==> config.mk <==
export PLATFORM = asap7
export DESIGN_NAME = writeback_arbiter
export DESIGN_NICKNAME = d
export VERILOG_FILES = /design/src/rtl/wb_pkg.sv /design/src/rtl/wb_result_fifo.sv /design/src/rtl/writeback_arbiter.sv
export SDC_FILE = /design/constraint.sdc
export NUM_CORES = 1
export LEC_CHECK = 0
export BUFFER_PORTS_ARGS = -buffer_cell BUFx4_ASAP7_75t_R
export CORE_ASPECT_RATIO = 1.75
export CORE_UTILIZATION = 32
export CORNER = TC
export DETAILED_ROUTE_END_ITERATION = 12
export GPL_TIMING_DRIVEN = 0
export SYNTH_ARGS = -nofsm -noshare
export SYNTH_HDL_FRONTEND = slang
export SYNTH_SLANG_ARGS = --single-unit
==> constraint.sdc <==
# times in ps, capacitances in fF
create_clock -name clk -period 410 [get_ports clk]
set_clock_uncertainty 10 [all_clocks]
set_input_delay 41 -clock clk [delete_from_list [all_inputs] [get_ports clk]]
set_output_delay 41 -clock clk [all_outputs]
set_load 5 [all_outputs]
==> src/rtl/wb_pkg.sv <==
// -----------------------------------------------------------------------------
// wb_pkg
// Shared definitions for the writeback arbiter:
//   - load funct3 encodings (F3_LB, F3_LH, F3_LW, F3_LBU, F3_LHU)
//   - wb_fifo_entry_t : buffered long-latency result {rd, data}
//   - wb_load_t       : result of load alignment {misalign, value}
//   - load_align()    : picks the byte/halfword/word at the byte offset and
//                       sign-/zero-extends it; flags illegal alignments
// -----------------------------------------------------------------------------
package wb_pkg;

    localparam logic [2:0] F3_LB  = 3'b000;
    localparam logic [2:0] F3_LH  = 3'b001;
    localparam logic [2:0] F3_LW  = 3'b010;
    localparam logic [2:0] F3_LBU = 3'b100;
    localparam logic [2:0] F3_LHU = 3'b101;

    typedef struct packed {
        logic [4:0]  rd;
        logic [31:0] data;
    } wb_fifo_entry_t;

    typedef struct packed {
        logic        misalign;
        logic [31:0] value;
    } wb_load_t;

    // Unknown funct3 encodings fall into the default arm and behave as LW.
    function automatic wb_load_t load_align(input logic [31:0] word,
                                            input logic [2:0]  funct3,
                                            input logic [1:0]  off);
        wb_load_t    res;
        logic [31:0] shifted;
        logic [7:0]  byte_sel;
        logic [15:0] half_sel;
        shifted  = word >> {off, 3'b000};
        byte_sel = shifted[7:0];
        half_sel = off[1] ? word[31:16] : word[15:0];
        res      = '0;
        case (funct3)
            F3_LB:  res.value = {{24{byte_sel[7]}}, byte_sel};
            F3_LBU: res.value = {24'h0, byte_sel};
            F3_LH: begin
                res.value    = {{16{half_sel[15]}}, half_sel};
                res.misalign = off[0];
            end
            F3_LHU: begin
                res.value    = {16'h0, half_sel};
                res.misalign = off[0];
            end
            default: begin
                res.value    = word;
                res.misalign = (off != 2'b00);
            end
        endcase
        return res;
    endfunction

endpackage

==> src/rtl/wb_result_fifo.sv <==
// -----------------------------------------------------------------------------
// wb_result_fifo
// Synchronous FIFO buffering long-latency results until the register file
// write port is free. Show-ahead: dout always presents the head entry.
// Ports:
//   clk, rst_n   clock / asynchronous active-low reset (empties the FIFO)
//   push, din    write an entry (ignored when full)
//   pop          remove the head entry (ignored when empty)
//   dout         head entry
//   count        number of stored entries
//   full, empty  status flags derived from count
// Parameter FIFO_DEPTH must be a power of two, >= 2.
// -----------------------------------------------------------------------------
module wb_result_fifo
    import wb_pkg::*;
#(
    parameter int FIFO_DEPTH = 4
) (
    input  logic                              clk,
    input  logic                              rst_n,
    input  logic                              push,
    input  logic                              pop,
    input  wb_fifo_entry_t                    din,
    output wb_fifo_entry_t                    dout,
    output logic [$clog2(FIFO_DEPTH+1)-1:0]   count,
    output logic                              full,
    output logic                              empty
);

    localparam int PW = $clog2(FIFO_DEPTH);
    localparam int CW = $clog2(FIFO_DEPTH + 1);

    wb_fifo_entry_t r_mem [FIFO_DEPTH];
    logic [PW-1:0]  r_wr_ptr;
    logic [PW-1:0]  r_rd_ptr;
    logic [CW-1:0]  r_count;
    logic           w_do_push;
    logic           w_do_pop;

    assign full      = (r_count == CW'(FIFO_DEPTH));
    assign empty     = (r_count == '0);
    assign count     = r_count;
    assign dout      = r_mem[r_rd_ptr];
    assign w_do_push = push & ~full;
    assign w_do_pop  = pop & ~empty;

    // NOTE: the storage array has no reset; resetting the pointers and count
    // is enough to discard stale entries, since dout is only used when !empty.
    always_ff @(posedge clk) begin
        if (w_do_push) begin
            r_mem[r_wr_ptr] <= din;
        end
    end

    // Pointers wrap naturally because FIFO_DEPTH is a power of two.
    // NOTE: sequential state is always assigned with <= so that every
    // register samples the pre-edge values of its neighbours.
    always_ff @(posedge clk or negedge rst_n) begin
        if (!rst_n) begin
            r_wr_ptr <= '0;
            r_rd_ptr <= '0;
            r_count  <= '0;
        end else begin
            if (w_do_push) r_wr_ptr <= r_wr_ptr + 1'b1;
            if (w_do_pop)  r_rd_ptr <= r_rd_ptr + 1'b1;
            r_count <= r_count + CW'(w_do_push) - CW'(w_do_pop);
        end
    end

endmodule

==> src/rtl/writeback_arbiter.sv <==
// -----------------------------------------------------------------------------
// writeback_arbiter
// Drives the register file write port from two sources: the in-order pipeline
// result (ALU result or raw load word, aligned here) and buffered long-latency
// (mul/div) results. The FIFO head wins when the pipeline is idle or when the
// starve counter forces a one-cycle pipe_stall.
// Ports:
//   clk, rst_n                       clock / async active-low reset
//   wb_valid, wb_rd, wb_data         pipeline result
//   wb_is_load, wb_funct3, wb_addr_lo load alignment controls
//   wb_accept                        pipeline result consumed (combinational)
//   lu_valid, lu_rd, lu_data         long-latency result offer
//   lu_ready                         FIFO can accept (registered)
//   pipe_stall                       pipeline must hold (registered)
//   misalign                         one-cycle pulse on illegal load alignment
//   rd, wr_en, rd_value              register file write port (registered)
//   pending_mask                     only with WB_PENDING_MASK_EN: bit n set
//                                    while a buffered entry targets xn
// Optional feature macro: WB_PENDING_MASK_EN
// -----------------------------------------------------------------------------
module writeback_arbiter
    import wb_pkg::*;
#(
    parameter int FIFO_DEPTH   = 4,
    parameter int STARVE_LIMIT = 8
) (
    input  logic        clk,
    input  logic        rst_n,
    input  logic        wb_valid,
    input  logic [4:0]  wb_rd,
    input  logic [31:0] wb_data,
    input  logic        wb_is_load,
    input  logic [2:0]  wb_funct3,
    input  logic [1:0]  wb_addr_lo,
    output logic        wb_accept,
    input  logic        lu_valid,
    input  logic [4:0]  lu_rd,
    input  logic [31:0] lu_data,
    output logic        lu_ready,
    output logic        pipe_stall,
    output logic        misalign,
    output logic [4:0]  rd,
    output logic        wr_en,
    output logic [31:0] rd_value
`ifdef WB_PENDING_MASK_EN
    ,
    output logic [31:0] pending_mask
`endif
);

    localparam int CW = $clog2(FIFO_DEPTH + 1);
    localparam int SW = $clog2(STARVE_LIMIT + 1);

    logic           r_lu_ready;
    logic           r_pipe_stall;
    logic           r_misalign;
    logic [4:0]     r_rd;
    logic           r_wr_en;
    logic [31:0]    r_rd_value;
    logic [SW-1:0]  r_starve;

    logic           w_push;
    logic           w_grant_lu;
    logic           w_grant_wb;
    logic           w_empty;
    logic           w_full;
    logic [CW-1:0]  w_count;
    logic [CW-1:0]  w_count_nxt;
    logic [SW-1:0]  w_starve_nxt;
    wb_fifo_entry_t w_din;
    wb_fifo_entry_t w_head;
    wb_load_t       w_load;

    // Entries for x0 are accepted (handshake completes) but never stored.
    assign w_push    = lu_valid & r_lu_ready & (lu_rd != 5'd0);
    assign w_din     = '{rd: lu_rd, data: lu_data};

    // Head wins on a forced stall or whenever the pipeline has nothing.
    assign w_grant_lu = ~w_empty & (r_pipe_stall | ~wb_valid);
    assign w_grant_wb = wb_valid & ~r_pipe_stall & ~w_grant_lu;
    assign wb_accept  = w_grant_wb;

    assign w_count_nxt = w_count + CW'(w_push) - CW'(w_grant_lu);
    assign w_load      = load_align(wb_data, wb_funct3, wb_addr_lo);

    wb_result_fifo #(
        .FIFO_DEPTH (FIFO_DEPTH)
    ) u_fifo (
        .clk   (clk),
        .rst_n (rst_n),
        .push  (w_push),
        .pop   (w_grant_lu),
        .din   (w_din),
        .dout  (w_head),
        .count (w_count),
        .full  (w_full),
        .empty (w_empty)
    );

    // NOTE: every variable driven here gets a default first, so no path can
    // leave it unassigned and infer a latch.
    always_comb begin
        w_starve_nxt = '0;
        if (!w_empty && !w_grant_lu && (r_starve != SW'(STARVE_LIMIT))) begin
            w_starve_nxt = r_starve + 1'b1;
        end
    end

    always_ff @(posedge clk or negedge rst_n) begin
        if (!rst_n) begin
            r_lu_ready   <= 1'b1;
            r_pipe_stall <= 1'b0;
            r_misalign   <= 1'b0;
            r_rd         <= '0;
            r_wr_en      <= 1'b0;
            r_rd_value   <= '0;
            r_starve     <= '0;
        end else begin
            r_lu_ready   <= (w_count_nxt < CW'(FIFO_DEPTH));
            r_starve     <= w_starve_nxt;
            // Stall is raised in the same cycle the counter shows the limit,
            // which forces the head grant and clears the counter next edge.
            r_pipe_stall <= (w_starve_nxt == SW'(STARVE_LIMIT));
            r_misalign   <= w_grant_wb & wb_is_load & w_load.misalign;
            r_wr_en      <= 1'b0;
            if (w_grant_lu) begin
                r_wr_en    <= 1'b1;
                r_rd       <= w_head.rd;
                r_rd_value <= w_head.data;
            end else if (w_grant_wb && (wb_rd != 5'd0)
                         && !(wb_is_load && w_load.misalign)) begin
                r_wr_en    <= 1'b1;
                r_rd       <= wb_rd;
                r_rd_value <= wb_is_load ? w_load.value : wb_data;
            end
        end
    end

    assign lu_ready   = r_lu_ready;
    assign pipe_stall = r_pipe_stall;
    assign misalign   = r_misalign;
    assign rd         = r_rd;
    assign wr_en      = r_wr_en;
    assign rd_value   = r_rd_value;

`ifdef WB_PENDING_MASK_EN
    // Per-register occupancy counts; a bit is pending while its count is
    // nonzero. Counts track push/pop so the mask follows every enqueue and
    // dequeue without scanning the FIFO.
    logic [CW-1:0] r_pend_cnt [32];
    logic [CW-1:0] w_pend_nxt [32];
    logic [31:0]   r_pending_mask;

    always_comb begin
        for (int i = 0; i < 32; i++) begin
            w_pend_nxt[i] = r_pend_cnt[i]
                          + CW'(w_push && (lu_rd == 5'(i)))
                          - CW'(w_grant_lu && (w_head.rd == 5'(i)));
        end
    end

    always_ff @(posedge clk or negedge rst_n) begin
        if (!rst_n) begin
            for (int i = 0; i < 32; i++) r_pend_cnt[i] <= '0;
            r_pending_mask <= '0;
        end else begin
            for (int i = 0; i < 32; i++) begin
                r_pend_cnt[i]     <= w_pend_nxt[i];
                r_pending_mask[i] <= (i != 0) && (w_pend_nxt[i] != '0);
            end
        end
    end

    assign pending_mask = r_pending_mask;
`endif

endmodule

==> flow_summary.ini, run 1 <==
[floorplan]
die_w_um = 18.24
die_h_um = 30.42
num_io_pins = 126
core-area_um2 = 454.9
rows = 104
die_area_um2 = 554.8
start_util_pct = 32.46

[flow_run]
drv_cap = 0

[synthesis]
ys_seq_area_share_pct = 42.57
synth_area_um2 = 147.7
synth_common_cells = NAND2x1 (150), DFFHQNx1 (148), OA21x2 (143)
ys_ff_latch = 200
synthXorXnorAreaFrac_pct = 0.9774
synth-main-ff-cell = DFFHQNx1
syn_area_per_cell_um2 = 0.1319
yosys.area.top_type_share_pct = 29.22
ys.warnings.count = 1
yosysTopAreaCell = DFFHQNx1
synth-simple-area-share_pct = 18.80
synth_compound_area_share_pct = 27.58
synthArstFlopShare_pct = 26.00
synthCells = 1120
synth_comb_area_leader = compound AO/OA/AOI/OAI gates
synth_most_common_cell = NAND2x1
synthAdderAreaFrac_pct = 0.1382
synth_cell_types = 38
synth.area.top_cells = DFFHQNx1 (29%), DFFASRHQNx1 (13%), OA21x2 (9.9%), NAND2x1 (8.9%), AO21x1 (6.3%)

[global_routing]
grt_overflow = 0
grt_first_pass_wirelength_um = 5731
grt_max_degree = 52
grt_pass1_vias = 10334
track_usage_pct = 8.375

[cts]
cts_buffers = 17
clk_pin_slew_ps = 18
clockBufferDepth = 2
cts-htree-levels = 4
cts_root_buf = BUFx8
cts_tree = done
post-cts-setup-buffer-count = 0
ctsHoldBuffers = 100
clock-sinks = 200
clk_latency_ps = 83

[worst_hold_path]
holdPathEnd = u_fifo.r_mem[3][31]$_DFFE_PP_
holdCritPathClass = in2reg
hold_depth = 3
min_from = lu_data[31]

[pwr]
p_leak_uw = 0.1520
max-vdd-ir-drop_v = 0.006626
pwr_density_cell_nw_per_um2 = 19140

[sta]
fin_crit_sh_pct = 81.88
max-slew-margin-rel_pct = 57.38
totalNegativeSetupSlack_ps = 0
rsz0062_at_grt = false
setup_violations = 0
worst_slew_pin_slew_ps = 136.4
fin_crit_ps = 335.7
hold_viol = 0
slew_viol_final = 0
fmax_mhz = 2979
timing.hold.ws_ps = 4.073

[critical_path]
critPathCaptureType = register
cpMostUsedCell = XNOR2x2
crit_type = reg2reg
path_cells = NAND2x2, INVx3, OR3x1, OA21x2, OR2x2, FAx1, XNOR2x2, XNOR2x2
slowest_stage = DFFASRHQNx1
r2r-start = pipe_stall$_DFF_PN0_
cp-start-kind = register
reg2reg_slack_ps = 74
critPathRequiredTime_ps = 462
crit_arrival_ps = 388
ff2ff_path_depth = 8
crit_fanout = 7
max_stage_delay_ps = 72
r2r_end = u_fifo.count[2]$_DFF_PN0_

[drt]
wl_per_cell_um = 2.330
wl_m2_um = 1387
via_per_inst = 6.747
drtIter0Drc = 246
ant_nets = 0
vias = 11072
dr_wl_m4_um = 313
wirelength_um = 3823
m3_wirelength_um = 2032
firstDrtPassIters = 4
drc = 0

[status]
status = finished clean

[placed_design]
place_hpwl_um = 2886
gp_congestion = 0.5672
io_buffers = 124
dp_cells = 1503
place_area_um2 = 168.6

[final_layout]
fin_area_um2 = 185.1
drive_gt1_share_pct = 45.64
areaGrowthSynthToFinish_pct = 25.31
antennaDiodeCount = 0
fin_nets = 1505
layout.cells.non_filler = 1641
==> per-layer routing <==
metal	track usage [%]	share of wire, %
M5	2.183	2.3
M7	0	0
M6	0	0
M2	17.81	36
M4	1.915	8.2
M3	18.48	53
==> area by class of cell <==
type / count / area [µm²]
clock buffers: 18 / 5.380
clock inverters: 14 / 3.222
tie cells: 52 / 2.274
fillers: 2281 / 269.8
flip-flops and latches: 200 / 62.87
inverters: 130 / 5.730
repair buffers: 230 / 20.48
well taps: 208 / 6.065
multi-input cells: 708 / 70.14
plain buffers: 81 / 8.894
==> flip-flops by register name, summed over array words and instances (netlist names) <==
| register | flops |
|---|---|
| u_fifo.count | 3 |
| rd | 5 |
| lu_ready | 1 |
| u_fifo.r_wr_ptr | 2 |
| misalign | 1 |
| r_starve | 4 |
| wr_en | 1 |
| u_fifo.r_rd_ptr | 2 |
| u_fifo.r_mem | 148 |
| pipe_stall | 1 |
| rd_value | 32 |
==> cells in the final DEF (no fill, tap or decap), types with 3 or more instances in the layout <==
| cell type | count |
|---|---|
| XNOR2x2 | 6 |
| OR2x2 | 5 |
| TIEHIx1 | 52 |
| BUFx6f | 14 |
| INVx1 | 128 |
| CKINVDCx5p33 | 4 |
| AO21x2 | 27 |
| AND3x1 | 4 |
| BUFx12f | 9 |
| BUFx3 | 15 |
| DFFASRHQNx1 | 52 |
| AO21x1 | 107 |
| CKINVDCx6p67 | 3 |
| AO222x2 | 7 |
| AO22x2 | 10 |
| OA211x2 | 66 |
| AND2x2 | 33 |
| BUFx4 | 124 |
| NOR2x1 | 75 |
| OA21x2 | 143 |
| BUFx16f | 16 |
| NAND2x1 | 150 |
| AO221x1 | 14 |
| AO32x1 | 7 |
| AO22x1 | 6 |
| XOR2x2 | 3 |
| OR3x1 | 30 |
| BUFx2 | 148 |
| DFFHQNx1 | 148 |
==> worst max-delay path: cells and delay by family, from the launching register on <==
family | cells | cell delay, ps
buffers and inverters | 1 | 20
AO/OA/AOI/OAI | 1 | 22
AND/OR/NAND/NOR | 3 | 92
XOR/XNOR | 2 | 71
adder cells (fa/ha/maj) | 1 | 27
flip-flops | 1 | 72
==> cell families after synthesis <==
family,after synthesis
AOI/OAI and AO/OA,387
xor gates and xnor gates,9
adders and majority gates,1
buffers and inverters,211
DFF,200
other,1
and+or+nand+nor,311
==> stage by stage <==
| stage | total power [µW] | setup WS (ps) | util, % |
|---|---|---|---|
| floorplan | 2657 | 92.42 | - |
| global placement | 2963 | 83.45 | 37.07 |
| detailed placement | 2975 | 82.39 | 37.07 |
| CTS | 3553 | 74.04 | 40.59 |
| global route | 3656 | 63.61 | 40.68 |
| finish | 3541 | 74.31 | 40.68 |
==> worst max path at each step <==
stage | start | end | slack, ps | depth (start not counted)
after floorplan | pipe_stall$_DFF_PN0_ | u_fifo.count[2]$_DFF_PN0_ | 92 | 8
after global placement | pipe_stall$_DFF_PN0_ | u_fifo.count[2]$_DFF_PN0_ | 83 | 8
after detailed placement | pipe_stall$_DFF_PN0_ | u_fifo.count[2]$_DFF_PN0_ | 82 | 8
after CTS | pipe_stall$_DFF_PN0_ | u_fifo.count[2]$_DFF_PN0_ | 74 | 8
after global routing | pipe_stall$_DFF_PN0_ | u_fifo.count[2]$_DFF_PN0_ | 64 | 8
final | pipe_stall$_DFF_PN0_ | u_fifo.count[2]$_DFF_PN0_ | 74 | 8
==> report_power, final <==
part / total [µW] / switching (µW) / internal [µW]
logic: 1720 / 783 / 934
registers: 1260 / 186 / 1070
clock network: 568 / 266 / 302
total: 3540 / 1240 / 2310
(Power assumes the default switching activity.)
==> inputs of run 2 (changes only) <==
Clock period 410 ps to 320 ps, I/O delays scaled along.
==> run 2 against run 1 <==
  * Power up 29%
  * Final cell count up 1.0%
  * Worst setup slack worse by 68 ps
  * Sequential share of layout area down 0.28 points
  * Register-to-register slack worse by 68 ps
  * Clock-buffer cell count unchanged
  * Via count up 0.31%
  * Largest cell class unchanged
  * Sequential cell count unchanged
  * Global-route usage about the same
  * Clock power up 28%
  * First-iteration DRC count down 9.8%
==> flow_summary.ini, run 2 (synthesized netlist as in run 1, its figures left out) <==
[status]
status = finished clean

[placed_design]
place_hpwl_um = 2886
gp_congestion = 0.5672
pre_cts_ws_ps = -7.612
io_buffers = 124

[critical_path]
critPathRequiredTime_ps = 372
max_stage_delay_ps = 72
crit_type = reg2reg
crit_fanout = 5
cpMostUsedCell = XNOR2x2
critPathCaptureType = register
cp-start-kind = register
reg2reg_slack_ps = 6
slowest_stage = DFFASRHQNx1
crit_arrival_ps = 366
path_cells = NAND2x2, INVx3, OR3x1, OA21x2, OR2x2, FAx1, XNOR2x2, XNOR2x2

[final_layout]
largest_reg_flops = 148
antennaDiodeCount = 0
final_util_pct = 41.02
regMostFlops = u_fifo.r_mem
final_cell_mix = BUFx2 (152), NAND2x1 (150), DFFHQNx1 (148), OA21x2 (143), INVx1 (128)
drive_gt1_share_pct = 46.28
fin_nets = 1522
areaGrowthSynthToFinish_pct = 26.34
layout_commonest_cell = BUFx2

[pwr]
switching_share_pct = 34.81
p_switching_uw = 1587
pwr_density_cell_nw_per_um2 = 24440
p_total_uw = 4559
internal_power_uw = 2972
p_leak_uw = 0.1538
p_clk_share_pct = 15.9
max-vdd-ir-drop_v = 0.008496
sequentialPowerShare_pct = 35.1
combPwrFrac_pct = 48.9

[drt]
drtIter0Drc = 222
drc = 0
ant_nets = 0
firstDrtPassIters = 4
via_per_inst = 6.698
vias = 11106
wl_per_cell_um = 2.309
wirelength_um = 3828

[cts]
cts_buffers = 17
cts_root_buf = BUFx8
clockBufferDepth = 2
cts_tree = done
clk_pin_slew_ps = 18
clock-sinks = 200
cts-htree-levels = 4
clk_latency_ps = 82

[global_routing]
track_usage_pct = 8.380
grt_pass1_vias = 10419
grt_overflow = 0
grt_first_pass_wirelength_um = 5744
grt_max_degree = 53

[sta]
totalNegativeSetupSlack_ps = 0
hold_viol = 0
max-slew-margin-rel_pct = 57.73
fin_crit_ps = 313.8
slew_viol_final = 0
worst_slew_pin_slew_ps = 135.3
setup_ws_ps = 6.193
fin_crit_sh_pct = 98.06
fmax_mhz = 3187
rsz0062_at_grt = true
setup_violations = 0

[floorplan]
core-area_um2 = 454.9
num_io_pins = 126
die_h_um = 30.42
die_area_um2 = 554.8
die_w_um = 18.24
rows = 104
start_util_pct = 32.46

[worst_hold_path]
holdCritPathClass = in2reg

[flow_run]
drv_cap = 0
run 2: changes by cell type in the layout (fill, tap and decap cells not counted), sizes merged:
cell,change
BUF,+17
run 2: cell type report:
type	instances	area [µm²]
Fill cell	2267	268.3
Buffer	81	9.040
Timing Repair Buffer	247	21.86
Clock buffer	18	5.380
Sequential cell	200	62.87
Tie cell	52	2.274
Clock inverter	14	3.222
Tap cell	208	6.065
Inverter	130	5.730
Multi-Input combinational cell	708	70.14
run 2: power by group through the flow:
stage	sequential (µW)	combinational, µW	clock [µW]
5_1_grt	1620	2330	754
4_1_cts	1600	2230	732
2_1_floorplan	1610	1790	0
3_5_place_dp	1630	2180	0
3_3_place_gp	1630	2170	0
6_report	1600	2230	727
run 2: metrics by stage:
| step | cells | area [µm²] | hold slack (ps) |
|---|---|---|---|
| 4_1_cts | 1654 | 186.1 | 0.4060 |
| 5_1_grt | 1658 | 186.6 | 0.9870 |
| 3_3_place_gp | 1503 | 168.6 | 50.21 |
| 3_5_place_dp | 1503 | 168.6 | 49.97 |
| 2_1_floorplan | 1171 | 149.9 | -4.668 |
| 6_report | 1658 | 186.6 | 5.763 |
run 2: path summary, 6_finish.rpt:
path	start	to	depth (start not counted)
max	pipe_stall$_DFF_PN0_	u_fifo.count[2]$_DFF_PN0_	8
min in group asynchronous	rst_n	u_fifo.count[2]$_DFF_PN0_	5
min reg2reg	u_fifo.r_mem[0][0]$_DFFE_PP_	u_fifo.r_mem[0][0]$_DFFE_PP_	2
max reg2reg	pipe_stall$_DFF_PN0_	u_fifo.count[2]$_DFF_PN0_	8
max in group asynchronous	rst_n	lu_ready$_DFF_PN1_	5
min	lu_data[0]	u_fifo.r_mem[0][0]$_DFFE_PP_	4
run 2: critical path, delay by kind of cell (launching register included):
family / cells / cell delay (ps)
xor+xnor: 2 / 69
compound gates: 1 / 21
buf+inv: 1 / 14
simple gates: 3 / 80
fa+ha+maj: 1 / 26
flops: 1 / 72
run 2: routing by layer:
| layer | track usage [%] | vias to the layer above | wire (µm) | part of all wire [%] |
|---|---|---|---|---|
| M1 | - | 4330 | - | - |
| M2 | 17.75 | 6129 | 1386 | 36 |
| M3 | 18.52 | 588 | 2036 | 53 |
| M4 | 1.943 | 59 | 315 | 8.2 |
| M5 | 2.183 | 0 | 90 | 2.4 |
| M6 | 0 | 0 | 0 | 0 |
| M7 | 0 | - | 0 | 0 |
run 2: repair_timing:
action                                  CTS  global route
setup buffers                             8             1
endpoints found under the setup margin   16            12
hold buffers                            111             3
pin swaps                                 2             4
hold endpoints to repair                233             3
==> inputs of run 3 (changes only) <==
Settings changed: SETUP_SLACK_MARGIN from default to 20.0, SYNTH_HIERARCHICAL from default to 1, SYNTH_MINIMUM_KEEP_SIZE from default to 0.
==> run 3 against run 2 <==
  * Combinational power increased by 5%
  * Critical endpoint is now u_fifo/count[2]$_DFF_PN0_
  * Via count increased by 1.6%
  * Cell area up 3.6%
  * The run now ends with negative setup slack unresolved
  * Core utilization hardly changed
  * Sequential power about the same
==> flow_summary.ini, run 3 <==
[sta]
setup_violations = 25
worst_slew_pin_slew_ps = 265.3
fin_crit_sh_pct = 115.4
rsz0062_at_grt = true
hold_viol = 0
timing.hold.ws_ps = 5.216
slew_viol_final = 0
fin_crit_ps = 369.2
fmax_mhz = 2709
setup_ws_ps = -49.19
max-slew-margin-rel_pct = 17.08

[cts]
cts_root_buf = BUFx8
cts-htree-levels = 4
clk_latency_ps = 82
cts_buffers = 17
clock-sinks = 200
cts_tree = done
clockBufferDepth = 2
clk_pin_slew_ps = 16

[floorplan]
die_h_um = 30.88
die_w_um = 18.50
rows = 106
start_util_pct = 32.35
die_area_um2 = 571.3
num_io_pins = 126
core-area_um2 = 471.4

[pwr]
switching_share_pct = 35.37
sequentialPowerShare_pct = 34.6
p_clk_share_pct = 15.2
p_switching_uw = 1654
pwr_density_cell_nw_per_um2 = 24210
internal_power_uw = 3023
p_leak_uw = 0.1623
p_total_uw = 4677
combPwrFrac_pct = 50.2
max-vdd-ir-drop_v = 0.009973

[synthesis]
synth_area_um2 = 152.5
synth_common_cells = DFFHQNx1 (148), INVx1 (139), AO21x1 (129)
yosysTopAreaCell = DFFHQNx1
synth-main-ff-cell = DFFHQNx1
yosys.area.top_type_share_pct = 28.30
synthCells = 1171
ys.warnings.count = 33
synth_most_common_cell = DFFHQNx1
synthArstFlopShare_pct = 26.00
ys_seq_area_share_pct = 41.23
syn_area_per_cell_um2 = 0.1302
synth_cell_types = 37
ys_ff_latch = 200
synth.area.top_cells = DFFHQNx1 (28%), DFFASRHQNx1 (13%), AO21x1 (7.4%), NOR2x1 (6.8%), NAND2x1 (5.7%)

[global_routing]
track_usage_pct = 8.376
use_m4_pct = 1.924
m2_usage_pct = 16.40
grt_max_degree = 53
grt_first_pass_wirelength_um = 5951
grt-busiest-layer = M3
grt_overflow = 0
grt_util_m3_pct = 18.64
grt_pass1_vias = 10795

[final_layout]
layout_commonest_cell = DFFHQNx1
areaGrowthSynthToFinish_pct = 26.70
drive_gt1_share_pct = 41.68
antennaDiodeCount = 0
final_util_pct = 40.99
final_cell_mix = DFFHQNx1 (148), BUFx2 (146), INVx1 (138), AO21x1 (129), BUFx4 (124)
fin_nets = 1574
regMostFlops = u_fifo/r_mem
fillers = 2378
largest_reg_flops = 148

[critical_path]
crit_fanout = 4
critPathRequiredTime_ps = 376
crit_arrival_ps = 426
cp-start-kind = register
critPathCaptureType = register
reg2reg_slack_ps = -49
crit_type = reg2reg

[drt]
wirelength_um = 3979
wl_per_cell_um = 2.321
firstDrtPassIters = 4
ant_nets = 0
vias = 11285
via_per_inst = 6.584
drtIter0Drc = 202
drc = 0

[status]
violations = negative setup slack
status = complete, but fails checks

[placed_design]
gp_congestion = 0.5790
place_hpwl_um = 3016
io_buffers = 123

[worst_hold_path]
holdCritPathClass = in2reg

[flow_run]
drv_cap = 0
run 3: logic make-up after synthesis:
kind of cell	synth area share (%)
AO/OA/AOI/OAI	26.91
AND/OR/NAND/NOR	19.98
buffers and inverters	10.75
flip-flops	41.23
XOR/XNOR	0.9466
other	0.05737
adder cells (fa/ha/maj)	0.1339
run 3: timing repair:
action	CTS	global route
endpoints found under the hold margin	211	0
gates resized for setup	49	8
gates cloned	4	2
endpoints found under the setup margin	42	85
setup buffers	11	1
hold buffers	108	0
pin swaps	4	2
run 3: worst max-delay path: stages, from the launching register on:
cell         delay (ps)
DFFASRHQNx1          61
BUFx6f               22
AND3x2               21
AO21x2               36
INVx3                13
BUFx6f               19
BUFx12f              18
INVx4                 7
OR2x2                24
OR2x2                26
FAx1                 23
XNOR2x2              40
XNOR2x2              28
run 3: cell type report:
type	instances	area, µm²	area share, %
clock buffers	18	5.424	2.807
flip-flops and latches	200	62.87	32.54
well taps	212	6.182	3.200
repair buffers	249	22.92	11.86
clock inverters	14	2.012	1.041
inverters	142	6.371	3.298
plain buffers	89	11.81	6.112
multi-input cells	738	73.35	37.96
tie cells	52	2.274	1.177
run 3: final timing paths:
kind | cells past startpoint | startpoint | end
setup / recovery | 12 | u_fifo/count[2]$_DFF_PN0_ | u_fifo/count[2]$_DFF_PN0_
max in group asynchronous | 3 | rst_n | lu_ready$_DFF_PN1_
hold / removal | 4 | lu_data[20] | u_fifo/r_mem[1][20]$_DFFE_PP_
min in group asynchronous | 3 | rst_n | r_starve[2]$_DFF_PN0_
setup reg to reg | 12 | u_fifo/count[2]$_DFF_PN0_ | u_fifo/count[2]$_DFF_PN0_
hold reg to reg | 1 | u_fifo/r_mem[1][17]$_DFFE_PP_ | u_fifo/r_mem[1][17]$_DFFE_PP_
run 3: routing by layer:
metal | part of all wire (%) | vias to the layer above | routed length [µm]
M5 | 4.9 | 0 | 195
M6 | 0 | 0 | 0
M3 | 53 | 576 | 2121
M7 | 0 | - | 0
M1 | - | 4510 | -
M4 | 7.3 | 82 | 291
M2 | 34 | 6117 | 1370
run 3: metrics by stage:
| stage | cell area, µm² | TNS, ps | worst slack, ps | std cells |
|---|---|---|---|---|
| floorplan | 155.1 | -132.5 | -74.30 | 1221 |
| global placement | 173.8 | -2145 | -115.4 | 1556 |
| detailed placement | 173.8 | -2269 | -116.3 | 1556 |
| CTS | 192.5 | -434.5 | -50.19 | 1711 |
| global route | 193.2 | -579.5 | -57.36 | 1714 |
| finish | 193.2 | -415.2 | -49.19 | 1714 |
run 3: power groups by stage:
stage | registers (µW) | clock network, µW | logic (µW)
after floorplan | 1630 | 0 | 1850
after global placement | 1650 | 0 | 2230
after detailed placement | 1650 | 0 | 2240
after CTS | 1620 | 722 | 2350
after global routing | 1640 | 742 | 2460
final | 1620 | 711 | 2350
